## config.mk

```make
export PLATFORM = asap7
export DESIGN_NAME = pc_sequencer
export DESIGN_NICKNAME = d
export VERILOG_FILES = /design/src/rtl/pc_sequencer_pkg.sv /design/src/rtl/pc_sequencer_step_watchdog.sv /design/src/rtl/pc_sequencer.sv
export SDC_FILE = /design/constraint.sdc
export NUM_CORES = 1
export LEC_CHECK = 0
export BUFFER_PORTS_ARGS = -buffer_cell BUFx2_ASAP7_75t_R
export CORE_ASPECT_RATIO = 1.25
export CORE_MARGIN = 1
export CORE_UTILIZATION = 60
export CORNER = TC
export CTS_CLUSTER_DIAMETER = 8
export DETAILED_ROUTE_END_ITERATION = 7
export PLACE_DENSITY = 0.83
export SETUP_SLACK_MARGIN = 2.0
export SYNTH_ARGS = -nofsm -noshare
export SYNTH_HDL_FRONTEND = slang
export SYNTH_SLANG_ARGS = --single-unit
```

## constraint.sdc

```tcl
# times in ps, capacitances in fF
create_clock -name clk -period 700 [get_ports clk]
set_input_delay 175 -clock clk [delete_from_list [all_inputs] [get_ports clk]]
set_output_delay 175 -clock clk [all_outputs]
set_load 5 [all_outputs]
```

## src/rtl/pc_sequencer_pkg.sv

```systemverilog
// Shared definitions for the instruction fetch/dispatch unit and its datapath.
package pc_sequencer_pkg;

  localparam int unsigned PC_W = 8;
  localparam int unsigned OP_W = 16;

  // Control-flow opcodes executed by the sequencer itself.
  localparam logic [3:0] OPC_HALT = 4'h0;
  localparam logic [3:0] OPC_JMP  = 4'hE;
  localparam logic [3:0] OPC_JNZ  = 4'hF;

  // Datapath opcodes; the sequencer forwards these untouched.
  localparam logic [3:0] OPC_MOV  = 4'h1;
  localparam logic [3:0] OPC_ADD  = 4'h2;
  localparam logic [3:0] OPC_SUB  = 4'h3;
  localparam logic [3:0] OPC_AND  = 4'h4;
  localparam logic [3:0] OPC_OR   = 4'h5;
  localparam logic [3:0] OPC_XOR  = 4'h6;
  localparam logic [3:0] OPC_CMP  = 4'h7;
  localparam logic [3:0] OPC_LD   = 4'h8;
  localparam logic [3:0] OPC_ST   = 4'h9;
  localparam logic [3:0] OPC_LDI  = 4'hA;
  localparam logic [3:0] OPC_SHL  = 4'hB;
  localparam logic [3:0] OPC_SHR  = 4'hC;
  localparam logic [3:0] OPC_TST  = 4'hD;

  typedef enum logic [2:0] {
    ST_IDLE,
    ST_FETCH,
    ST_EXEC,
    ST_ISSUE,
    ST_WAIT,
    ST_HALT
  } state_e;

  // True for opcodes the sequencer executes without the datapath.
  function automatic logic is_local_op(input logic [3:0] opc);
    return (opc == OPC_HALT) || (opc == OPC_JMP) || (opc == OPC_JNZ);
  endfunction

endpackage

```

## src/rtl/pc_sequencer_step_watchdog.sv

```systemverilog
// Retired-instruction counter; flags the step that reaches STEP_LIMIT.
module step_watchdog #(
  parameter logic [15:0] STEP_LIMIT = 16'hFFFF
) (
  input  logic clk_i,
  input  logic rst_ni,
  input  logic clear_i,
  input  logic en_i,
  output logic expired_o
);

  logic [15:0] count_q;

  // Count enabled steps, saturating at the limit; clear wins over enable.
  always_ff @(posedge clk_i or negedge rst_ni) begin
    if (!rst_ni) begin
      count_q <= '0;
    end else if (clear_i) begin
      count_q <= '0;
    end else if (en_i && (count_q != STEP_LIMIT)) begin
      count_q <= count_q + 16'd1;
    end
  end

  // Expired when the step being taken now is the STEP_LIMIT-th one.
  assign expired_o = en_i && (({1'b0, count_q} + 17'd1) >= {1'b0, STEP_LIMIT});

endmodule

```

## src/rtl/pc_sequencer.sv

```systemverilog
// Instruction fetch and dispatch: runs control flow locally, issues the rest
// to the datapath over valid/ready and waits for done/flag.
module pc_sequencer #(
  parameter int unsigned PC_W       = pc_sequencer_pkg::PC_W,
  parameter int unsigned OP_W       = pc_sequencer_pkg::OP_W,
  parameter logic [15:0] STEP_LIMIT = 16'hFFFF
) (
  input  logic            clk,
  input  logic            rst_n,
  input  logic            start,
  output logic [PC_W-1:0] pc,
  input  logic [OP_W-1:0] op,
  output logic            dp_valid,
  input  logic            dp_ready,
  output logic [3:0]      dp_opcode,
  output logic [11:0]     dp_fields,
  input  logic            dp_done,
  input  logic            dp_flag,
  output logic            busy,
  output logic            halted,
  output logic            err
);

  import pc_sequencer_pkg::*;

  state_e          state_q;
  logic [PC_W-1:0] pc_q;
  logic [OP_W-1:0] ir_q;
  logic            flag_q;
  logic            dp_valid_q;
  logic [3:0]      dp_opcode_q;
  logic [11:0]     dp_fields_q;
  logic            busy_q;
  logic            halted_q;
  logic            err_q;

  logic [3:0]      ir_opc;
  logic [PC_W-1:0] ir_tgt;
  logic            start_ok;
  logic            wd_en;
  logic            wd_expired;
  logic            pc_at_end;

  assign ir_opc    = ir_q[OP_W-1 -: 4];
  assign ir_tgt    = ir_q[PC_W-1:0];
  assign start_ok  = start && ((state_q == ST_IDLE) || (state_q == ST_HALT));
  assign wd_en     = (state_q == ST_EXEC);
  assign pc_at_end = &pc_q;

  step_watchdog #(
    .STEP_LIMIT(STEP_LIMIT)
  ) u_step_watchdog (
    .clk_i    (clk),
    .rst_ni   (rst_n),
    .clear_i  (start_ok),
    .en_i     (wd_en),
    .expired_o(wd_expired)
  );

  // Sequencer FSM with all outputs registered alongside the state.
  // Falling through pc 8'hFF (sequential advance) halts with err and leaves pc at FF.
  always_ff @(posedge clk or negedge rst_n) begin
    if (!rst_n) begin
      state_q     <= ST_IDLE;
      pc_q        <= '0;
      ir_q        <= '0;
      flag_q      <= 1'b0;
      dp_valid_q  <= 1'b0;
      dp_opcode_q <= '0;
      dp_fields_q <= '0;
      busy_q      <= 1'b0;
      halted_q    <= 1'b0;
      err_q       <= 1'b0;
    end else begin
      unique case (state_q)
        ST_IDLE, ST_HALT: begin
          if (start_ok) begin
            pc_q     <= '0;
            flag_q   <= 1'b0;
            err_q    <= 1'b0;
            busy_q   <= 1'b1;
            halted_q <= 1'b0;
            state_q  <= ST_FETCH;
          end
        end
        ST_FETCH: begin
          ir_q    <= op;
          state_q <= ST_EXEC;
        end
        ST_EXEC: begin
          if (wd_expired) begin
            err_q    <= 1'b1;
            busy_q   <= 1'b0;
            halted_q <= 1'b1;
            state_q  <= ST_HALT;
          end else if (!is_local_op(ir_opc)) begin
            dp_valid_q  <= 1'b1;
            dp_opcode_q <= ir_opc;
            dp_fields_q <= ir_q[11:0];
            state_q     <= ST_ISSUE;
          end else if (ir_opc == OPC_HALT) begin
            busy_q   <= 1'b0;
            halted_q <= 1'b1;
            state_q  <= ST_HALT;
          end else if ((ir_opc == OPC_JMP) || flag_q) begin
            pc_q    <= ir_tgt;
            state_q <= ST_FETCH;
          end else if (pc_at_end) begin
            err_q    <= 1'b1;
            busy_q   <= 1'b0;
            halted_q <= 1'b1;
            state_q  <= ST_HALT;
          end else begin
            pc_q    <= pc_q + PC_W'(1);
            state_q <= ST_FETCH;
          end
        end
        ST_ISSUE: begin
          if (dp_ready) begin
            dp_valid_q <= 1'b0;
            state_q    <= ST_WAIT;
          end
        end
        ST_WAIT: begin
          if (dp_done) begin
            flag_q <= dp_flag;
            if (pc_at_end) begin
              err_q    <= 1'b1;
              busy_q   <= 1'b0;
              halted_q <= 1'b1;
              state_q  <= ST_HALT;
            end else begin
              pc_q    <= pc_q + PC_W'(1);
              state_q <= ST_FETCH;
            end
          end
        end
        default: state_q <= ST_IDLE;
      endcase
    end
  end

  assign pc        = pc_q;
  assign dp_valid  = dp_valid_q;
  assign dp_opcode = dp_opcode_q;
  assign dp_fields = dp_fields_q;
  assign busy      = busy_q;
  assign halted    = halted_q;
  assign err       = err_q;

endmodule

```

## asap7_excerpts/config.mk

```make
# From asap7/config.mk (excerpt)
# The design's config.mk overrides what is set with ?=.
export DONT_USE_CELLS          = *x1p*_ASAP7* *xp*_ASAP7*
export DONT_USE_CELLS          += SDF* ICG*
export PLACE_DENSITY ?= 0.60
export MIN_ROUTING_LAYER       ?= M2
export MIN_CLK_ROUTING_LAYER   ?= M4
export MAX_ROUTING_LAYER       ?= M7
```

## asap7_excerpts/tech.lef

```lef
# From asap7/lef/asap7_tech_1x_201209.lef (excerpt)
LAYER M2
  TYPE ROUTING ;
  DIRECTION HORIZONTAL ;
  WIDTH 0.018 ;
  PITCH 0.045 0.036 ;
END M2
LAYER M3
  TYPE ROUTING ;
  DIRECTION VERTICAL ;
  PITCH 0.036 ;
  WIDTH 0.018 ;
END M3
LAYER M4
  TYPE ROUTING ;
  DIRECTION HORIZONTAL ;
  PITCH 0.048 ;
  WIDTH 0.024 ;
END M4
LAYER M5
  TYPE ROUTING ;
  DIRECTION VERTICAL ;
  PITCH 0.048 ;
  WIDTH 0.024 ;
END M5
LAYER M6
  TYPE ROUTING ;
  DIRECTION HORIZONTAL ;
  PITCH 0.064 ;
  WIDTH 0.032 ;
END M6
LAYER M7
  TYPE ROUTING ;
  DIRECTION VERTICAL ;
  PITCH 0.064 ;
  WIDTH 0.032 ;
  TYPE ROUTING ;
  DIRECTION VERTICAL ;
END M7
# From asap7/lef/asap7sc7p5t_28_R_1x_220121a.lef (excerpt)
SITE asap7sc7p5t
  CLASS CORE ;
  SIZE 0.054 BY 0.270 ;
END asap7sc7p5t
```

## asap7_excerpts/setRC.tcl

```tcl
# From asap7/setRC.tcl (excerpt)
# Resistance in kohm and capacitance in fF, per um of wire. Final timing uses extracted values instead.
set_layer_rc -layer M2 -resistance 4.62311E-02 -capacitance 1.84542E-01
set_layer_rc -layer M3 -resistance 3.63251E-02 -capacitance 1.53955E-01
set_layer_rc -layer M4 -resistance 2.03083E-02 -capacitance 1.89434E-01
set_layer_rc -layer M5 -resistance 1.93005E-02 -capacitance 1.71593E-01
set_layer_rc -layer M6 -resistance 1.18619E-02 -capacitance 1.76146E-01
set_layer_rc -layer M7 -resistance 1.25311E-02 -capacitance 1.47030E-01
set_wire_rc -signal -resistance 3.23151E-02 -capacitance 1.73323E-01
set_wire_rc -clock -resistance 5.13971E-02 -capacitance 1.44549E-01
```

## asap7_excerpts/cells.lib

```liberty
/* Parts of the Liberty data used for synthesis and timing (excerpt, values as in the source). It
   holds, for a selection of cell families, the type with the most instances after synthesis of run
   1. It also covers part of the worst setup path after synthesis of run 1. Delay tables are given
   for some arcs of that path. Where several tables fit an arc's edges, the slowest sets its delay;
   tables that set no delay on this path are left out. Further tables are examples, with their first
   few index points only. Units and nominal conditions, the same in each file, are given once. Other
   cells, attributes and tables are omitted. */
/* asap7/lib/NLDM/asap7sc7p5t_AO_RVT_TT_nldm_211120.lib.gz */
library (asap7sc7p5t_AO_RVT_TT_nldm_211120) {
  delay_model : table_lookup;
  capacitive_load_unit (1,ff);
  leakage_power_unit : "1pW";
  time_unit : "1ps";
  voltage_unit : "1V";
  nom_temperature : 25;
  nom_voltage : 0.7;
  operating_conditions (PVT_0P7V_25C) {
    process : 1;
    temperature : 25;
    voltage : 0.7;
  }
  cell (AO21x1_ASAP7_75t_R) {
    area : 0.08748;
    leakage_power () {
      value : 121.333;
    }
    pin (Y) {
      direction : output;
      function : "(A1 * A2) + (B)";
      max_capacitance : 46.08;
    }
    pin (A1) {
      direction : input;
      capacitance : 0.556025;
    }
    pin (A2) {
      direction : input;
      capacitance : 0.57002;
    }
    pin (B) {
      direction : input;
      capacitance : 0.570737;
    }
  }
}
/* asap7/lib/NLDM/asap7sc7p5t_INVBUF_RVT_TT_nldm_220122.lib.gz */
library (asap7sc7p5t_INVBUF_RVT_TT_nldm_211120) {
  lu_table_template (delay_template_7x7_x1) {
    variable_1 : input_net_transition;
    variable_2 : total_output_net_capacitance;
  }
  cell (BUFx2_ASAP7_75t_R) {
    area : 0.0729;
    pin (Y) {
      direction : output;
      function : "A";
      max_capacitance : 92.16;
      timing () {
        related_pin : "A";
        timing_sense : positive_unate;
        timing_type : combinational;
        cell_fall (delay_template_7x7_x1) {
          index_1 ("5, 10, 20, 40, 80, 160, 320");
          index_2 ("1.44, 2.88, 5.76, 11.52, 23.04, 46.08, 92.16");
          values ( \
            "18.469, 21.5177, 26.7805, 36.4587, 55.2937, 92.8053, 167.651", \
            "20.1543, 23.2247, 28.4881, 38.1668, 57.0363, 94.5265, 169.396", \
            "23.8343, 26.8191, 32.0155, 41.7962, 60.6564, 98.2173, 173.081", \
            "30.2713, 33.4216, 38.7057, 48.4234, 67.1997, 104.667, 179.54", \
            "39.1506, 42.5447, 48.1008, 57.9234, 76.8625, 114.324, 189.127", \
            "51.4428, 55.2048, 61.1634, 71.2342, 90.1515, 127.804, 202.553", \
            "67.8243, 72.1925, 78.8022, 89.4095, 108.375, 145.638, 220.33" \
          );
        }
      }
    }
    pin (A) {
      direction : input;
      capacitance : 0.534279;
    }
  }
  cell (INVx1_ASAP7_75t_R) {
    area : 0.04374;
    leakage_power () {
      value : 51.1588;
    }
    pin (Y) {
      direction : output;
      function : "!A";
      max_capacitance : 46.08;
    }
    pin (A) {
      direction : input;
      capacitance : 0.619928;
    }
  }
}
/* asap7/lib/NLDM/asap7sc7p5t_OA_RVT_TT_nldm_211120.lib.gz */
library (asap7sc7p5t_OA_RVT_TT_nldm_211120) {
  lu_table_template (delay_template_7x7_x1) {
    variable_1 : input_net_transition;
    variable_2 : total_output_net_capacitance;
  }
  power_lut_template (power_template_7x7_x1) {
    variable_1 : input_transition_time;
    variable_2 : total_output_net_capacitance;
  }
  cell (OA21x2_ASAP7_75t_R) {
    area : 0.10206;
    leakage_power () {
      value : 177.822;
    }
    pin (Y) {
      direction : output;
      function : "(A1 * B) + (A2 * B)";
      max_capacitance : 92.16;
      internal_power () {
        related_pin : "B";
        when : "(!A1 * A2)";
        rise_power (power_template_7x7_x1) {
          index_1 ("5, 10");
          index_2 ("1.44, 2.88, 5.76");
          values ( \
            "0.171632, 0.179926, 0.188341", \
            "0.167973, 0.176017, 0.184647" \
          );
        }
      }
    }
    pin (A1) {
      direction : input;
      capacitance : 0.554684;
    }
    pin (A2) {
      direction : input;
      capacitance : 0.584891;
    }
    pin (B) {
      direction : input;
      capacitance : 0.572654;
    }
  }
  cell (OAI22x1_ASAP7_75t_R) {
    area : 0.1458;
    pin (Y) {
      direction : output;
      function : "(!A1 * !A2) + (!B1 * !B2)";
      max_capacitance : 46.08;
      timing () {
        related_pin : "B2";
        timing_sense : negative_unate;
        timing_type : combinational;
        when : "(A1 * !A2 * !B1)";
        cell_fall (delay_template_7x7_x1) {
          index_1 ("5, 10, 20, 40, 80, 160, 320");
          index_2 ("0.72, 1.44, 2.88, 5.76, 11.52, 23.04, 46.08");
          values ( \
            "9.288, 11.4165, 15.5802, 23.8009, 40.1644, 72.8299, 138.162", \
            "10.4802, 12.64, 16.8167, 25.0844, 41.463, 74.1385, 139.429", \
            "12.4964, 14.8902, 19.199, 27.4984, 43.9423, 76.629, 141.951", \
            "15.4825, 18.2602, 23.2633, 32.2981, 48.8117, 81.5392, 146.582", \
            "19.5935, 23.2211, 29.5202, 39.9788, 58.1905, 91.0397, 156.166", \
            "24.567, 29.4779, 37.9095, 51.5515, 73.5211, 110.036, 175.88", \
            "29.9538, 36.7092, 48.5373, 66.8496, 95.5446, 140.23, 213.507" \
          );
        }
      }
    }
    pin (A1) {
      direction : input;
      capacitance : 1.07027;
    }
    pin (A2) {
      direction : input;
      capacitance : 1.2082;
    }
    pin (B1) {
      direction : input;
      capacitance : 0.978748;
    }
    pin (B2) {
      direction : input;
      capacitance : 1.12179;
    }
  }
}
/* asap7/lib/NLDM/asap7sc7p5t_SEQ_RVT_TT_nldm_220123.lib */
library (asap7sc7p5t_SEQ_RVT_TT_nldm_220123) {
  power_lut_template (passive_power_template_7x1) {
    variable_1 : input_transition_time;
  }
  cell (DFFASRHQNx1_ASAP7_75t_R) {
    area : 0.37908;
    leakage_power () {
      value : 288.555;
    }
    pin (QN) {
      direction : output;
      function : "IQN";
      max_capacitance : 46.08;
    }
    pin (CLK) {
      direction : input;
      capacitance : 0.462899;
      internal_power () {
        when : "(!D * !RESETN * !SETN * !QN)";
        rise_power (passive_power_template_7x1) {
          index_1 ("5, 10");
          values ( \
            "0.267014, 0.264108" \
          );
        }
      }
    }
    pin (D) {
      direction : input;
      capacitance : 0.561679;
    }
    pin (RESETN) {
      direction : input;
      capacitance : 0.73979;
    }
    pin (SETN) {
      direction : input;
      capacitance : 1.07945;
    }
    ff (IQN,IQNN) {
      clear : "!SETN";
      clocked_on : "CLK";
      next_state : "!D";
      preset : "!RESETN";
    }
  }
}
```

Cells and area after synthesis of run 1, for the excerpt's cell types --
Cells by type:
- DFFASRHQNx1 | number 64, area of all instances 24.261 µm²
- OA21x2 | number 40, area of all instances 4.082 µm²
- INVx1 | number 38, area of all instances 1.662 µm²
- AO21x1 | number 34, area of all instances 2.974 µm²
- BUFx2 | number 18, area of all instances 1.312 µm²
- OAI22x1 | number 4, area of all instances 0.583 µm²
- other types (27) | number 166, area of all instances 16.913 µm²
- all cells | number 364, area of all instances 51.788 µm²

Slew, load and delay along the worst setup path after synthesis of run 1 --
No wires, ideal clock.
Launch: kind input to register, input arrival 175.0 ps
Arc by arc:
- NAND2x1 | timing arc B to Y, edge in and out rise to fall, input slew 0.0 ps, fanout 1, load capacitance 0.39 fF, cell delay 3.9 ps, arrival at the output 178.9 ps
- OA211x2 | timing arc B to Y, edge in and out fall to fall, input slew 9.6 ps, fanout 1, load capacitance 0.95 fF, cell delay 35.3 ps, arrival at the output 214.2 ps
- OAI21x1 | timing arc A2 to Y, edge in and out fall to rise, input slew 13.9 ps, fanout 7, load capacitance 4.61 fF, cell delay 27.9 ps, arrival at the output 242.2 ps
- AND4x1 | timing arc C to Y, edge in and out rise to rise, input slew 46.9 ps, fanout 1, load capacitance 1.12 fF, cell delay 38.5 ps, arrival at the output 280.7 ps
- OAI22x1 | timing arc B2 to Y, edge in and out rise to fall, input slew 19.0 ps, fanout 1, load capacitance 0.40 fF, cell delay 11.2 ps, arrival at the output 291.9 ps
- OA211x2 | timing arc C to Y, edge in and out fall to fall, input slew 13.7 ps, fanout 1, load capacitance 0.53 fF, cell delay 37.3 ps, arrival at the output 329.3 ps
- BUFx2 | timing arc A to Y, edge in and out fall to fall, input slew 12.5 ps, fanout 6, load capacitance 5.30 fF, cell delay 28.5 ps, arrival at the output 357.8 ps
- BUFx2 | timing arc A to Y, edge in and out fall to fall, input slew 22.2 ps, fanout 10, load capacitance 8.16 fF, cell delay 36.8 ps, arrival at the output 394.6 ps
- OAI21x1 | timing arc A1 to Y, edge in and out fall to rise, input slew 31.6 ps, fanout 1, load capacitance 0.57 fF, cell delay 16.9 ps, arrival at the output 411.5 ps
- OA21x2 | timing arc B to Y, edge in and out rise to rise, input slew 18.8 ps, fanout 1, load capacitance 0.56 fF, cell delay 22.7 ps, arrival at the output 434.2 ps
End of the path: data arrival time 434.2 ps, required time 681.1 ps, path slack 246.9 ps

==> results of run 1 <==
[power by group through the flow]
stage / logic (W) / registers [W] / clock network, W
2_1_floorplan: 0.000246 / 0.000184 / 0
3_3_place_gp: 0.000269 / 0.000193 / 0
3_5_place_dp: 0.000272 / 0.000194 / 0
4_1_cts: 0.000273 / 0.000191 / 0.0000708
5_1_grt: 0.000285 / 0.000194 / 0.0000747
6_report: 0.000274 / 0.000191 / 0.0000704
[layer usage]
metal / GRT usage, % / wire (um)
M5: 4.58 / 45
M2: 18.1 / 307
M3: 20.6 / 508
M6: 0 / 0
M4: 2.76 / 80
M7: 0 / 0
[metrics by stage]
| stage | hold slack (ps) | setup WS [ps] | total power, W |
|---|---|---|---|
| final | 58.4 | 165 | 0.000535 |
| after global routing | 59.4 | 153 | 0.000554 |
| after CTS | 58.1 | 167 | 0.000535 |
| after detailed placement | 60.0 | 171 | 0.000466 |
| after global placement | 58.8 | 177 | 0.000463 |
| after floorplan | 56.4 | 247 | 0.000430 |
[layout by cell type, fill, tap and decap left out, types with 2 or more instances in the layout]
cell type,Yosys,routed
AND2x2_ASAP7_75t_R,5,5
AND3x1_ASAP7_75t_R,10,10
AND4x1_ASAP7_75t_R,4,4
AO21x1_ASAP7_75t_R,34,34
AOI21x1_ASAP7_75t_R,3,3
AOI22x1_ASAP7_75t_R,2,2
BUFx2_ASAP7_75t_R,18,58
BUFx3_ASAP7_75t_R,0,2
DFFASRHQNx1_ASAP7_75t_R,64,64
INVx1_ASAP7_75t_R,38,38
INVx5_ASAP7_75t_R,0,3
NAND2x1_ASAP7_75t_R,28,28
NOR2x1_ASAP7_75t_R,28,28
OA211x2_ASAP7_75t_R,6,6
OA21x2_ASAP7_75t_R,40,40
OA33x2_ASAP7_75t_R,3,3
OAI21x1_ASAP7_75t_R,18,18
OAI22x1_ASAP7_75t_R,4,4
OR2x2_ASAP7_75t_R,5,5
OR3x1_ASAP7_75t_R,20,20
OR4x1_ASAP7_75t_R,13,13
OR5x1_ASAP7_75t_R,2,2
TIEHIx1_ASAP7_75t_R,1,64
XNOR2x1_ASAP7_75t_R,2,2
XNOR2x2_ASAP7_75t_R,2,2
XOR2x2_ASAP7_75t_R,2,2
[worst max-delay path by stage]
stage	start	end	slack (ps)	cells past startpoint
4_1_cts	u_step_watchdog.count_q[4]	halted	167	8
3_3_place_gp	u_step_watchdog.count_q[0]	halted	177	8
2_1_floorplan	dp_done	pc[6]	247	10
3_5_place_dp	u_step_watchdog.count_q[4]	halted	171	8
6_report	u_step_watchdog.count_q[4]	halted	165	8
5_1_grt	u_step_watchdog.count_q[4]	halted	153	8
[flip-flops by register name, indices dropped and copies added (netlist names)]
signal	count
pc	8
err	1
dp_opcode	4
dp_valid	1
busy	1
ir_q	16
dp_fields	12
halted	1
flag_q	1
u_step_watchdog.count_q	16
state_q	3
[worst reg2reg max path, stage by stage (launching register included)]
cell and delay [ps]:
DFFASRHQNx1_ASAP7_75t_R 79, OR5x1_ASAP7_75t_R 81, OR4x1_ASAP7_75t_R 75, OA21x2_ASAP7_75t_R 38, OR4x1_ASAP7_75t_R 45, OA21x2_ASAP7_75t_R 32
OA211x2_ASAP7_75t_R 84, OR4x1_ASAP7_75t_R 65, AOI21x1_ASAP7_75t_R 15
[kinds of logic (layout without fill, tap and decap cells)]
family                 count (synthesis)  count (layout)  share of synthesized area (%)
buffers and inverters                 61             105                           7.09
XOR/XNOR                               6               6                           1.91
AND/OR/NAND/NOR                      118             118                           20.9
flip-flops                            64              64                           46.8
AO/OA/AOI/OAI                        114             114                           23.2
other                                  1              64                         0.0845
[final cells by class]
class | instances | area [sq um] | area share (%)
clock inverters | 5 | 0.467 | 0.778
inverters | 38 | 1.66 | 2.77
well taps | 76 | 2.22 | 3.69
multi-input cells | 238 | 23.8 | 39.7
repair buffers | 51 | 3.75 | 6.25
flip-flops and latches | 64 | 24.3 | 40.4
clock buffers | 11 | 1.04 | 1.73
tie cells | 64 | 2.80 | 4.67
==> impl_summary.txt, run 1 <==
----------------------------------------------------
[Clock tree]
  Clock buffer count from CTS ... 9
  Cts-stage hold buffer count ... 0
  Clock Path Buffers ... 2
  Num Clock Sinks ... 64
  Clock-pin slew reported for the worst setup and hold paths after clock tree synthesis ... 36 ps
  Clock tree from TritonCTS ... built
  Post-cts sizing count ... 0
  H-tree lvl count ... 3
  CTS Root Cell ... BUFx2_ASAP7_75t_R
  Worst skew pair latency ... 65 ps
  Number of buffers added for setup after CTS ... 0

[STA]
  Max Fclk ... 1.87 GHz
  Unrepaired setup endpoints after global routing ... no
  Final Skew ... 6.19 ps
  Slew headroom ... 39.5%
  Period utilization ... 76.4%
  Total count of hold-check failures in the final report ... 0
  Least-Margin Pin Slew ... 194 ps
  Total count of max-transition violations in the final report ... 0
  Setup violators final ... 0
  Time the final worst path needs with I/O delays and setup ... 535 ps
  Final TNS setup ... 0 ps

[Critical path]
  Most numerous cell on the critical path ... OR4x1_ASAP7_75t_R
  Ordered cell list for the critical path ... OR5x1 > OR4x1 > OA21x2 > OR4x1 > OA21x2 > OA211x2 > OR4x1 > AOI21x1
  Crit-path leading delay family ... simple AND/OR/NAND/NOR gates
  Crit Path Class ... register to register
  Worst R2R Path Depth ... 8
  Sort of element at the start of the critical path ... register
  WP buf/inv ... 0
  Critical Path Slowest Stage Cell ... OA211x2_ASAP7_75t_R
  Maximum fanout encountered on the critical timing path ... 35
  CP Data Required Time ... 744 ps
  Startpoint of the worst register-to-register path ... u_step_watchdog.count_q[4]
  Setup slack of the most critical reg-to-reg path ... 165 ps
  Reg-to-Reg End ... halted
  Endpoint class of the critical path ... register
  Delay of the slowest cell on the worst path ... 83 ps
  WP data arrival ... 579 ps

[Die]
  Die Area ... 128 sq um
  Die X ... 10.3 um
  Floorplan core area ... 84.8 sq um
  Die height ... 12.4 um
  Starting Density ... 61.1%
  Num ports ... 50
  Number of standard-cell rows in the floorplan ... 38

[Synth]
  Number of cells produced by synthesis ... 364
  Most repeated cell in the gate-level netlist after synthesis ... DFFASRHQNx1_ASAP7_75t_R
  Average footprint of a synthesized cell ... 0.142 sq um
  Total of warnings raised by yosys ... 1
  Cell taking the most area after synthesis ... DFFASRHQNx1_ASAP7_75t_R
  Synth cell types ... 33
  Post-synthesis sequential area ratio ... 46.8%
  Most instantiated cells after synthesis ... DFFASRHQNx1_ASAP7_75t_R (64), OA21x2_ASAP7_75t_R (40), INVx1_ASAP7_75t_R (38), AO21x1_ASAP7_75t_R (34)
  Cell types with the largest area share after synthesis ... DFFASRHQNx1_ASAP7_75t_R (47%), OA21x2_ASAP7_75t_R (7.9%), AO21x1_ASAP7_75t_R (5.7%)
  Area fraction of the dominant cell type after synthesis ... 46.8%
  Post-synthesis async set-or-reset flop share ... 100%
  Combined area of all synthesized cells ... 51.8 sq um
  Yosys reg bits ... 64
  Ys flop type ... DFFASRHQNx1_ASAP7_75t_R

[Worst hold path]
  Count of cells along the worst hold path ... 1
  Startpoint of the tightest hold check path ... err
  Min-Delay Endpoint ... err
  Worst Hold Class ... register to register

[Final layout]
  Area growth from synthesis to final layout ... 15.9%
  Non-filler instance count after layout ... 547
  Finished Core Util ... 70.8%
  Layout Cell Area excl Fill ... 60.0 sq um
  Fraction of final layout cells with drive strength greater than 1 ... 28.0%
  Count of antenna diodes in the layout ... 0
  Nets ... 488
  Final-layout fill cell count ... 435

[Placement]
  Number of buffers inserted by port buffering ... 49
  Number of cells after detailed placement ... 531
  Cell area reported after detailed placement ... 58.5 sq um
  Half-perimeter wire length after detailed placement ... 691 um
  Final weighted congestion in routability-driven placement ... 0.544

[Global routing]
  Total GRT Usage ... 9.38%
  Leftover overflow at the end of global routing ... 0
  Largest net degree at the start of global routing ... 65
  First-pass GRT wire length ... 1550 um
  Vias in the first global route ... 3479

[Routing]
  Final antenna-violating net count ... 0
  Drt total wl ... 941 um
  Average detailed-routed wire length per instance ... 1.72 um
  Post-detailed-route DRC marker count ... 0
  Initial DRC count ... 84
  First-pass detailed-route iteration total ... 3
  Total via count after detailed routing ... 3702
  Ratio of routed vias to standard cells ... 6.77

[Power and ir drop]
  Comb pwr share ... 51.2%
  Max IR drop VDD ... 2990 uV
  Clock Power Share ... 13.2%
  Cell Int Power ... 0.000293 W
  Net switching power of the design ... 0.000242 W
  Net Sw Frac ... 45.3%
  Ratio of total power to cell area ... 8910 mW/mm^2
  Leak Pwr ... 40.7 nW
  Sequential share of power ... 35.7%

[Run]
  # Max-Cap Violations ... 0

[Outcome]
  Status ... finished clean

----------------------------------------------------
No activity file was read; power rests on OpenSTA's default activity.
==> run 2, diff against run 1 <==
--- a/config.mk
+++ b/config.mk
@@ -8,11 +8,11 @@
 export BUFFER_PORTS_ARGS = -buffer_cell BUFx2_ASAP7_75t_R
 export CORE_ASPECT_RATIO = 1.25
 export CORE_MARGIN = 1
-export CORE_UTILIZATION = 60
+export CORE_UTILIZATION = 59
 export CORNER = TC
 export CTS_CLUSTER_DIAMETER = 8
 export DETAILED_ROUTE_END_ITERATION = 7
-export PLACE_DENSITY = 0.83
+export PLACE_DENSITY = 0.82
 export SETUP_SLACK_MARGIN = 2.0
 export SYNTH_ARGS = -nofsm -noshare
 export SYNTH_HDL_FRONTEND = slang
==> constraint.sdc (replaced) <==
# times in ps, capacitances in fF
create_clock -name clk -period 520 [get_ports clk]
set_input_delay 130 -clock clk [delete_from_list [all_inputs] [get_ports clk]]
set_output_delay 130 -clock clk [all_outputs]
set_load 5 [all_outputs]
==> run 2 against run 1 <==
Compared with the run above: sequential cell count is the same; clock-buffer cell count is 1 higher; first-iteration DRC count is 15% higher; register-to-register slack worse by 120 ps; clock skew fell by 0.32 ps; combinational power grew 35%; global-route usage grew 0.30 points; design area increased by 0.39%; critical path type unchanged.
==> impl_summary.txt, run 2 (synthesis results as in run 1) <==
----------------------------------------------------
[Final layout]
  Area growth from synthesis to final layout ... 16.3%
  Commonest non-fill, non-tap cells in the layout ... DFFASRHQNx1_ASAP7_75t_R (64), TIEHIx1_ASAP7_75t_R (64), BUFx2_ASAP7_75t_R (58), OA21x2_ASAP7_75t_R (40), INVx1_ASAP7_75t_R (38)
  Count of antenna diodes in the layout ... 0
  Nets ... 490
  Fraction of final layout cells with drive strength greater than 1 ... 28.3%
  Layout Cell Area excl Fill ... 60.2 sq um

[Clock tree]
  Clock Path Buffers ... 2
  Cts-stage hold buffer count ... 0
  Clock buffer count from CTS ... 9
  Clock-pin slew reported for the worst setup and hold paths after clock tree synthesis ... 34 ps
  Worst skew pair latency ... 64 ps
  H-tree lvl count ... 3
  CTS Root Cell ... BUFx2_ASAP7_75t_R
  Post-cts sizing count ... 0
  Number of buffers added for setup after CTS ... 0
  Clock tree from TritonCTS ... built
  Num Clock Sinks ... 64

[STA]
  Slew headroom ... 39.9%
  Total count of max-transition violations in the final report ... 0
  Max Fclk ... 2.10 GHz
  Final Skew ... 5.88 ps
  Time the final worst path needs with I/O delays and setup ... 476 ps
  Unrepaired setup endpoints after global routing ... no
  Final TNS setup ... 0 ps
  Total count of hold-check failures in the final report ... 0
  Setup violators final ... 0
  Period utilization ... 91.6%
  Least-Margin Pin Slew ... 192 ps

[Routing]
  Post-detailed-route DRC marker count ... 0
  Total via count after detailed routing ... 3697
  Ratio of routed vias to standard cells ... 6.73
  Drt total wl ... 971 um
  Initial DRC count ... 97
  Final antenna-violating net count ... 0
  Average detailed-routed wire length per instance ... 1.77 um
  First-pass detailed-route iteration total ... 4

[Power and ir drop]
  Ratio of total power to cell area ... 12000 mW/mm^2
  Leak Pwr ... 41.2 nW
  Max IR drop VDD ... 3990 uV

[Critical path]
  Reg-to-Reg End ... dp_fields[4]
  Setup slack of the most critical reg-to-reg path ... 44 ps
  End of the critical path ... dp_fields[4]
  CP Data Required Time ... 566 ps
  WP data arrival ... 523 ps
  Endpoint class of the critical path ... register
  Worst R2R Path Depth ... 10
  Start point of the critical path ... u_step_watchdog.count_q[2]
  Sort of element at the start of the critical path ... register
  Startpoint of the worst register-to-register path ... u_step_watchdog.count_q[2]
  Maximum fanout encountered on the critical timing path ... 33
  Crit Path Class ... register to register

[Die]
  Number of standard-cell rows in the floorplan ... 38
  Die Area ... 129 sq um
  Starting Density ... 60.7%
  Die height ... 12.5 um
  Die X ... 10.4 um
  Floorplan core area ... 85.3 sq um
  Num ports ... 50

[Global routing]
  Leftover overflow at the end of global routing ... 0
  Total GRT Usage ... 9.68%
  Vias in the first global route ... 3580
  Largest net degree at the start of global routing ... 45
  First-pass GRT wire length ... 1610 um

[Run]
  # Max-Cap Violations ... 0

[Placement]
  Cell area reported after detailed placement ... 58.7 sq um
  Final weighted congestion in routability-driven placement ... 0.536
  Half-perimeter wire length after detailed placement ... 719 um
  Number of buffers inserted by port buffering ... 49

[Worst hold path]
  Worst Hold Class ... register to register

[Outcome]
  Status ... finished clean

----------------------------------------------------
[run 2: changes by cell type in the layout (fill, tap and decap cells not counted)]
cell / before / now
INVx5_ASAP7_75t_R: 3 / 0
BUFx8_ASAP7_75t_R: 1 / 3
BUFx10_ASAP7_75t_R: 1 / 0
BUFx3_ASAP7_75t_R: 2 / 3
BUFx6f_ASAP7_75t_R: 0 / 1
INVx3_ASAP7_75t_R: 1 / 2
INVx4_ASAP7_75t_R: 1 / 2
[run 2: worst min path at each step]
stage | from | end | cells after the start | slack [ps]
2_1_floorplan | err | err | 1 | 56
3_3_place_gp | err | err | 1 | 59
3_5_place_dp | err | err | 1 | 59
4_1_cts | err | err | 1 | 57
5_1_grt | err | err | 1 | 59
6_report | err | err | 1 | 56
[run 2: worst max-delay path: stages, from the launching register on]
cell and delay [ps]:
DFFASRHQNx1_ASAP7_75t_R 79, OR5x1_ASAP7_75t_R 55, BUFx3_ASAP7_75t_R 29, OR5x1_ASAP7_75t_R 64, XNOR2x1_ASAP7_75t_R 28, OR4x1_ASAP7_75t_R 43
OA21x2_ASAP7_75t_R 33, OA211x2_ASAP7_75t_R 39, BUFx6f_ASAP7_75t_R 33, NAND2x1_ASAP7_75t_R 20, OA21x2_ASAP7_75t_R 24
[run 2: per-stage QoR]
step	std cells	power, W	utilization [%]	worst slack [ps]	hold WS [ps]
after CTS	549	0.000721	70.6	51.1	57.3
after global routing	549	0.000747	70.6	34.7	59.0
after detailed placement	533	0.000630	68.8	59.9	58.8
after global placement	533	0.000623	68.8	67.0	59.0
final	549	0.000721	70.6	43.8	56.4
after floorplan	427	0.000579	-	79.3	56.4
[run 2: per-layer routing]
| metal | up-vias | wire, um | GRT usage, % |
|---|---|---|---|
| M3 | 249 | 519 | 20.8 |
| M7 | - | 0 | 0 |
| M6 | 0 | 0 | 0 |
| M2 | 2008 | 319 | 19.2 |
| M1 | 1387 | - | - |
| M4 | 53 | 86 | 2.84 |
| M5 | 0 | 47 | 4.68 |
[run 2: power by group]
part	switching, W	total [W]	internal, W	leakage (nW)
registers	0.0000551	0.000259	0.000203	10.5
logic	0.000214	0.000369	0.000155	29.0
clock network	0.0000539	0.0000938	0.0000398	1.69
total	0.000323	0.000721	0.000398	41.2
[run 2: layout make-up]
type,count,area (sq um)
well taps,76,2.22
flip-flops and latches,64,24.3
repair buffers,53,3.98
clock buffers,12,1.18
multi-input cells,238,23.8
fillers,465,25.1
clock inverters,4,0.321
inverters,38,1.66
tie cells,64,2.80
==> run 3, diff against run 2 <==
--- a/config.mk
+++ b/config.mk
@@ -8,11 +8,11 @@
 export BUFFER_PORTS_ARGS = -buffer_cell BUFx2_ASAP7_75t_R
 export CORE_ASPECT_RATIO = 1.25
 export CORE_MARGIN = 1
-export CORE_UTILIZATION = 59
+export CORE_UTILIZATION = 60
 export CORNER = TC
 export CTS_CLUSTER_DIAMETER = 8
 export DETAILED_ROUTE_END_ITERATION = 7
-export PLACE_DENSITY = 0.82
+export PLACE_DENSITY = 0.83
 export SETUP_SLACK_MARGIN = 2.0
 export SYNTH_ARGS = -nofsm -noshare
 export SYNTH_HDL_FRONTEND = slang
==> constraint.sdc (replaced) <==
# times in ps, capacitances in fF
create_clock -name clk -period 590 [get_ports clk]
set_input_delay 147.5 -clock clk [delete_from_list [all_inputs] [get_ports clk]]
set_output_delay 147.5 -clock clk [all_outputs]
set_load 5 [all_outputs]
==> run 3 against run 2 <==
Compared with the run above: critical path depth decreased by 1; register-to-register slack improved by 19 ps; first-iteration DRC count decreased by 28%; largest power group unchanged; final cell count decreased by 0.55%; worst setup slack improved by 19 ps.
==> impl_summary.txt, run 3 (synthesis results as in run 1) <==
----------------------------------------------------
[Outcome]
  Status ... finished clean

[STA]
  Total count of hold-check failures in the final report ... 0
  Slew headroom ... 59.0%
  Final Skew ... 5.15 ps
  Time the final worst path needs with I/O delays and setup ... 527 ps
  Total count of max-transition violations in the final report ... 0
  Setup violators final ... 0
  Unrepaired setup endpoints after global routing ... no
  Least-Margin Pin Slew ... 131 ps
  Period utilization ... 89.4%
  Max Fclk ... 1.90 GHz
  Final TNS setup ... 0 ps

[Routing]
  Average detailed-routed wire length per instance ... 1.71 um
  DR WL M3 ... 509 um
  Initial DRC count ... 70
  Post-detailed-route DRC marker count ... 0
  Wire length the detailed router placed on M2 ... 302 um
  Drt total wl ... 933 um
  Total via count after detailed routing ... 3670
  Ratio of routed vias to standard cells ... 6.72
  Final antenna-violating net count ... 0
  First-pass detailed-route iteration total ... 4
  Top routing layer in use ... M5
  M4 wire length ... 85 um

[Clock tree]
  Worst skew pair latency ... 63 ps
  Clock buffer count from CTS ... 9
  CTS Root Cell ... BUFx2_ASAP7_75t_R
  Clock Path Buffers ... 2
  Post-cts sizing count ... 0
  H-tree lvl count ... 3
  Num Clock Sinks ... 64
  Number of buffers added for setup after CTS ... 0
  Cts-stage hold buffer count ... 0
  Clock tree from TritonCTS ... built
  Clock-pin slew reported for the worst setup and hold paths after clock tree synthesis ... 31 ps

[Critical path]
  Maximum fanout encountered on the critical timing path ... 20
  WP data arrival ... 573 ps
  Critical Path Slowest Stage Cell ... DFFASRHQNx1_ASAP7_75t_R
  Most numerous cell on the critical path ... OA21x2_ASAP7_75t_R
  Endpoint class of the critical path ... register
  Crit Path Class ... register to register
  Delay of the slowest cell on the worst path ... 83 ps
  CP Data Required Time ... 635 ps
  Sort of element at the start of the critical path ... register
  WP buf/inv ... 1
  Crit-path leading delay family ... simple AND/OR/NAND/NOR gates
  Ordered cell list for the critical path ... OR5x1 > OR4x1 > OA21x2 > OR4x1 > OA21x2 > OA211x2 > BUFx3 > NAND2x1 > OA21x2

[Power and ir drop]
  Leak Pwr ... 40.7 nW
  Net switching power of the design ... 0.000279 W
  Sequential share of power ... 36.1%
  Cell Int Power ... 0.000350 W
  Clock Power Share ... 12.5%
  Net Sw Frac ... 44.4%
  Ratio of total power to cell area ... 10500 mW/mm^2
  Comb pwr share ... 51.4%
  Max IR drop VDD ... 3370 uV

[Die]
  Number of standard-cell rows in the floorplan ... 38
  Die Area ... 128 sq um
  Floorplan core area ... 84.8 sq um
  Die X ... 10.3 um
  Num ports ... 50
  Die height ... 12.4 um
  Starting Density ... 61.1%

[Global routing]
  Largest net degree at the start of global routing ... 42
  Total GRT Usage ... 9.33%
  Leftover overflow at the end of global routing ... 0
  First-pass GRT wire length ... 1550 um
  Vias in the first global route ... 3490

[Placement]
  Number of cells after detailed placement ... 532
  Number of buffers inserted by port buffering ... 49
  Final weighted congestion in routability-driven placement ... 0.567
  Half-perimeter wire length after detailed placement ... 704 um

[Run]
  # Max-Cap Violations ... 0

[Worst hold path]
  Worst Hold Class ... register to register

[Final layout]
  Commonest non-fill, non-tap cells in the layout ... DFFASRHQNx1_ASAP7_75t_R (64), TIEHIx1_ASAP7_75t_R (64), BUFx2_ASAP7_75t_R (58), OA21x2_ASAP7_75t_R (40), INVx1_ASAP7_75t_R (38)
  Count of antenna diodes in the layout ... 0
  Non-filler instance count after layout ... 546
  Area growth from synthesis to final layout ... 15.8%
  Nets ... 489
  Final-layout fill cell count ... 470
  Fraction of final layout cells with drive strength greater than 1 ... 27.9%

----------------------------------------------------
## run 3: changes by cell type in the layout (fill, tap and decap cells not counted)
cell,before,now
INVx4_ASAP7_75t_R,2,1
INVx3_ASAP7_75t_R,2,1
BUFx8_ASAP7_75t_R,3,2
BUFx6f_ASAP7_75t_R,1,0
BUFx10_ASAP7_75t_R,0,1
## run 3: through the flow
stage | utilization [%] | hold WS (ps) | cell area (sq um) | setup WS (ps) | power, W
2_1_floorplan | - | 56.4 | 54.5 | 149 | 0.000510
4_1_cts | 70.7 | 57.7 | 60.0 | 65.9 | 0.000630
6_report | 70.7 | 57.5 | 60.0 | 62.6 | 0.000629
5_1_grt | 70.7 | 59.4 | 60.0 | 47.5 | 0.000653
3_5_place_dp | 69.1 | 59.1 | 58.6 | 75.6 | 0.000553
3_3_place_gp | 69.1 | 58.8 | 58.6 | 80.2 | 0.000549
## run 3: layout make-up
cell class,instances,area (sq um),area share (%)
multi-input cells,238,23.8,39.7
tie cells,64,2.80,4.67
flip-flops and latches,64,24.3,40.5
repair buffers,52,3.83,6.40
clock inverters,2,0.160,0.268
well taps,76,2.22,3.70
clock buffers,12,1.21,2.02
inverters,38,1.66,2.77
## run 3: final timing paths
path	start	end	slack (ps)	cells past startpoint
max	u_step_watchdog.count_q[0]	dp_fields[5]	63	9
min	err	err	58	1
max reg2reg	u_step_watchdog.count_q[0]	dp_fields[5]	63	9
min reg2reg	err	err	58	1
max in group asynchronous	rst_n	ir_q[10]	381	2
min in group asynchronous	rst_n	u_step_watchdog.count_q[13]	94	1
## run 3: worst register-to-register path: cells and delay by family, from the launching register on
kind            cells  stage delay, ps
simple gates        4             215
compound gates      4             157
flops               1              83
buf+inv             1              55
## run 3: metal layers
metal / global-route usage, % / vias up
M1: - / 1385
M2: 18.6 / 2012
M3: 20.5 / 235
M4: 3.17 / 38
M5: 3.45 / 0
M6: 0 / 0
M7: 0 / -
## run 3: power groups by stage
stage	clock network [W]	logic (W)	registers [W]
finish	0.0000790	0.000323	0.000227
global route	0.0000839	0.000339	0.000231
CTS	0.0000798	0.000323	0.000227
detailed placement	0	0.000323	0.000231
global placement	0	0.000320	0.000230
floorplan	0	0.000292	0.000218
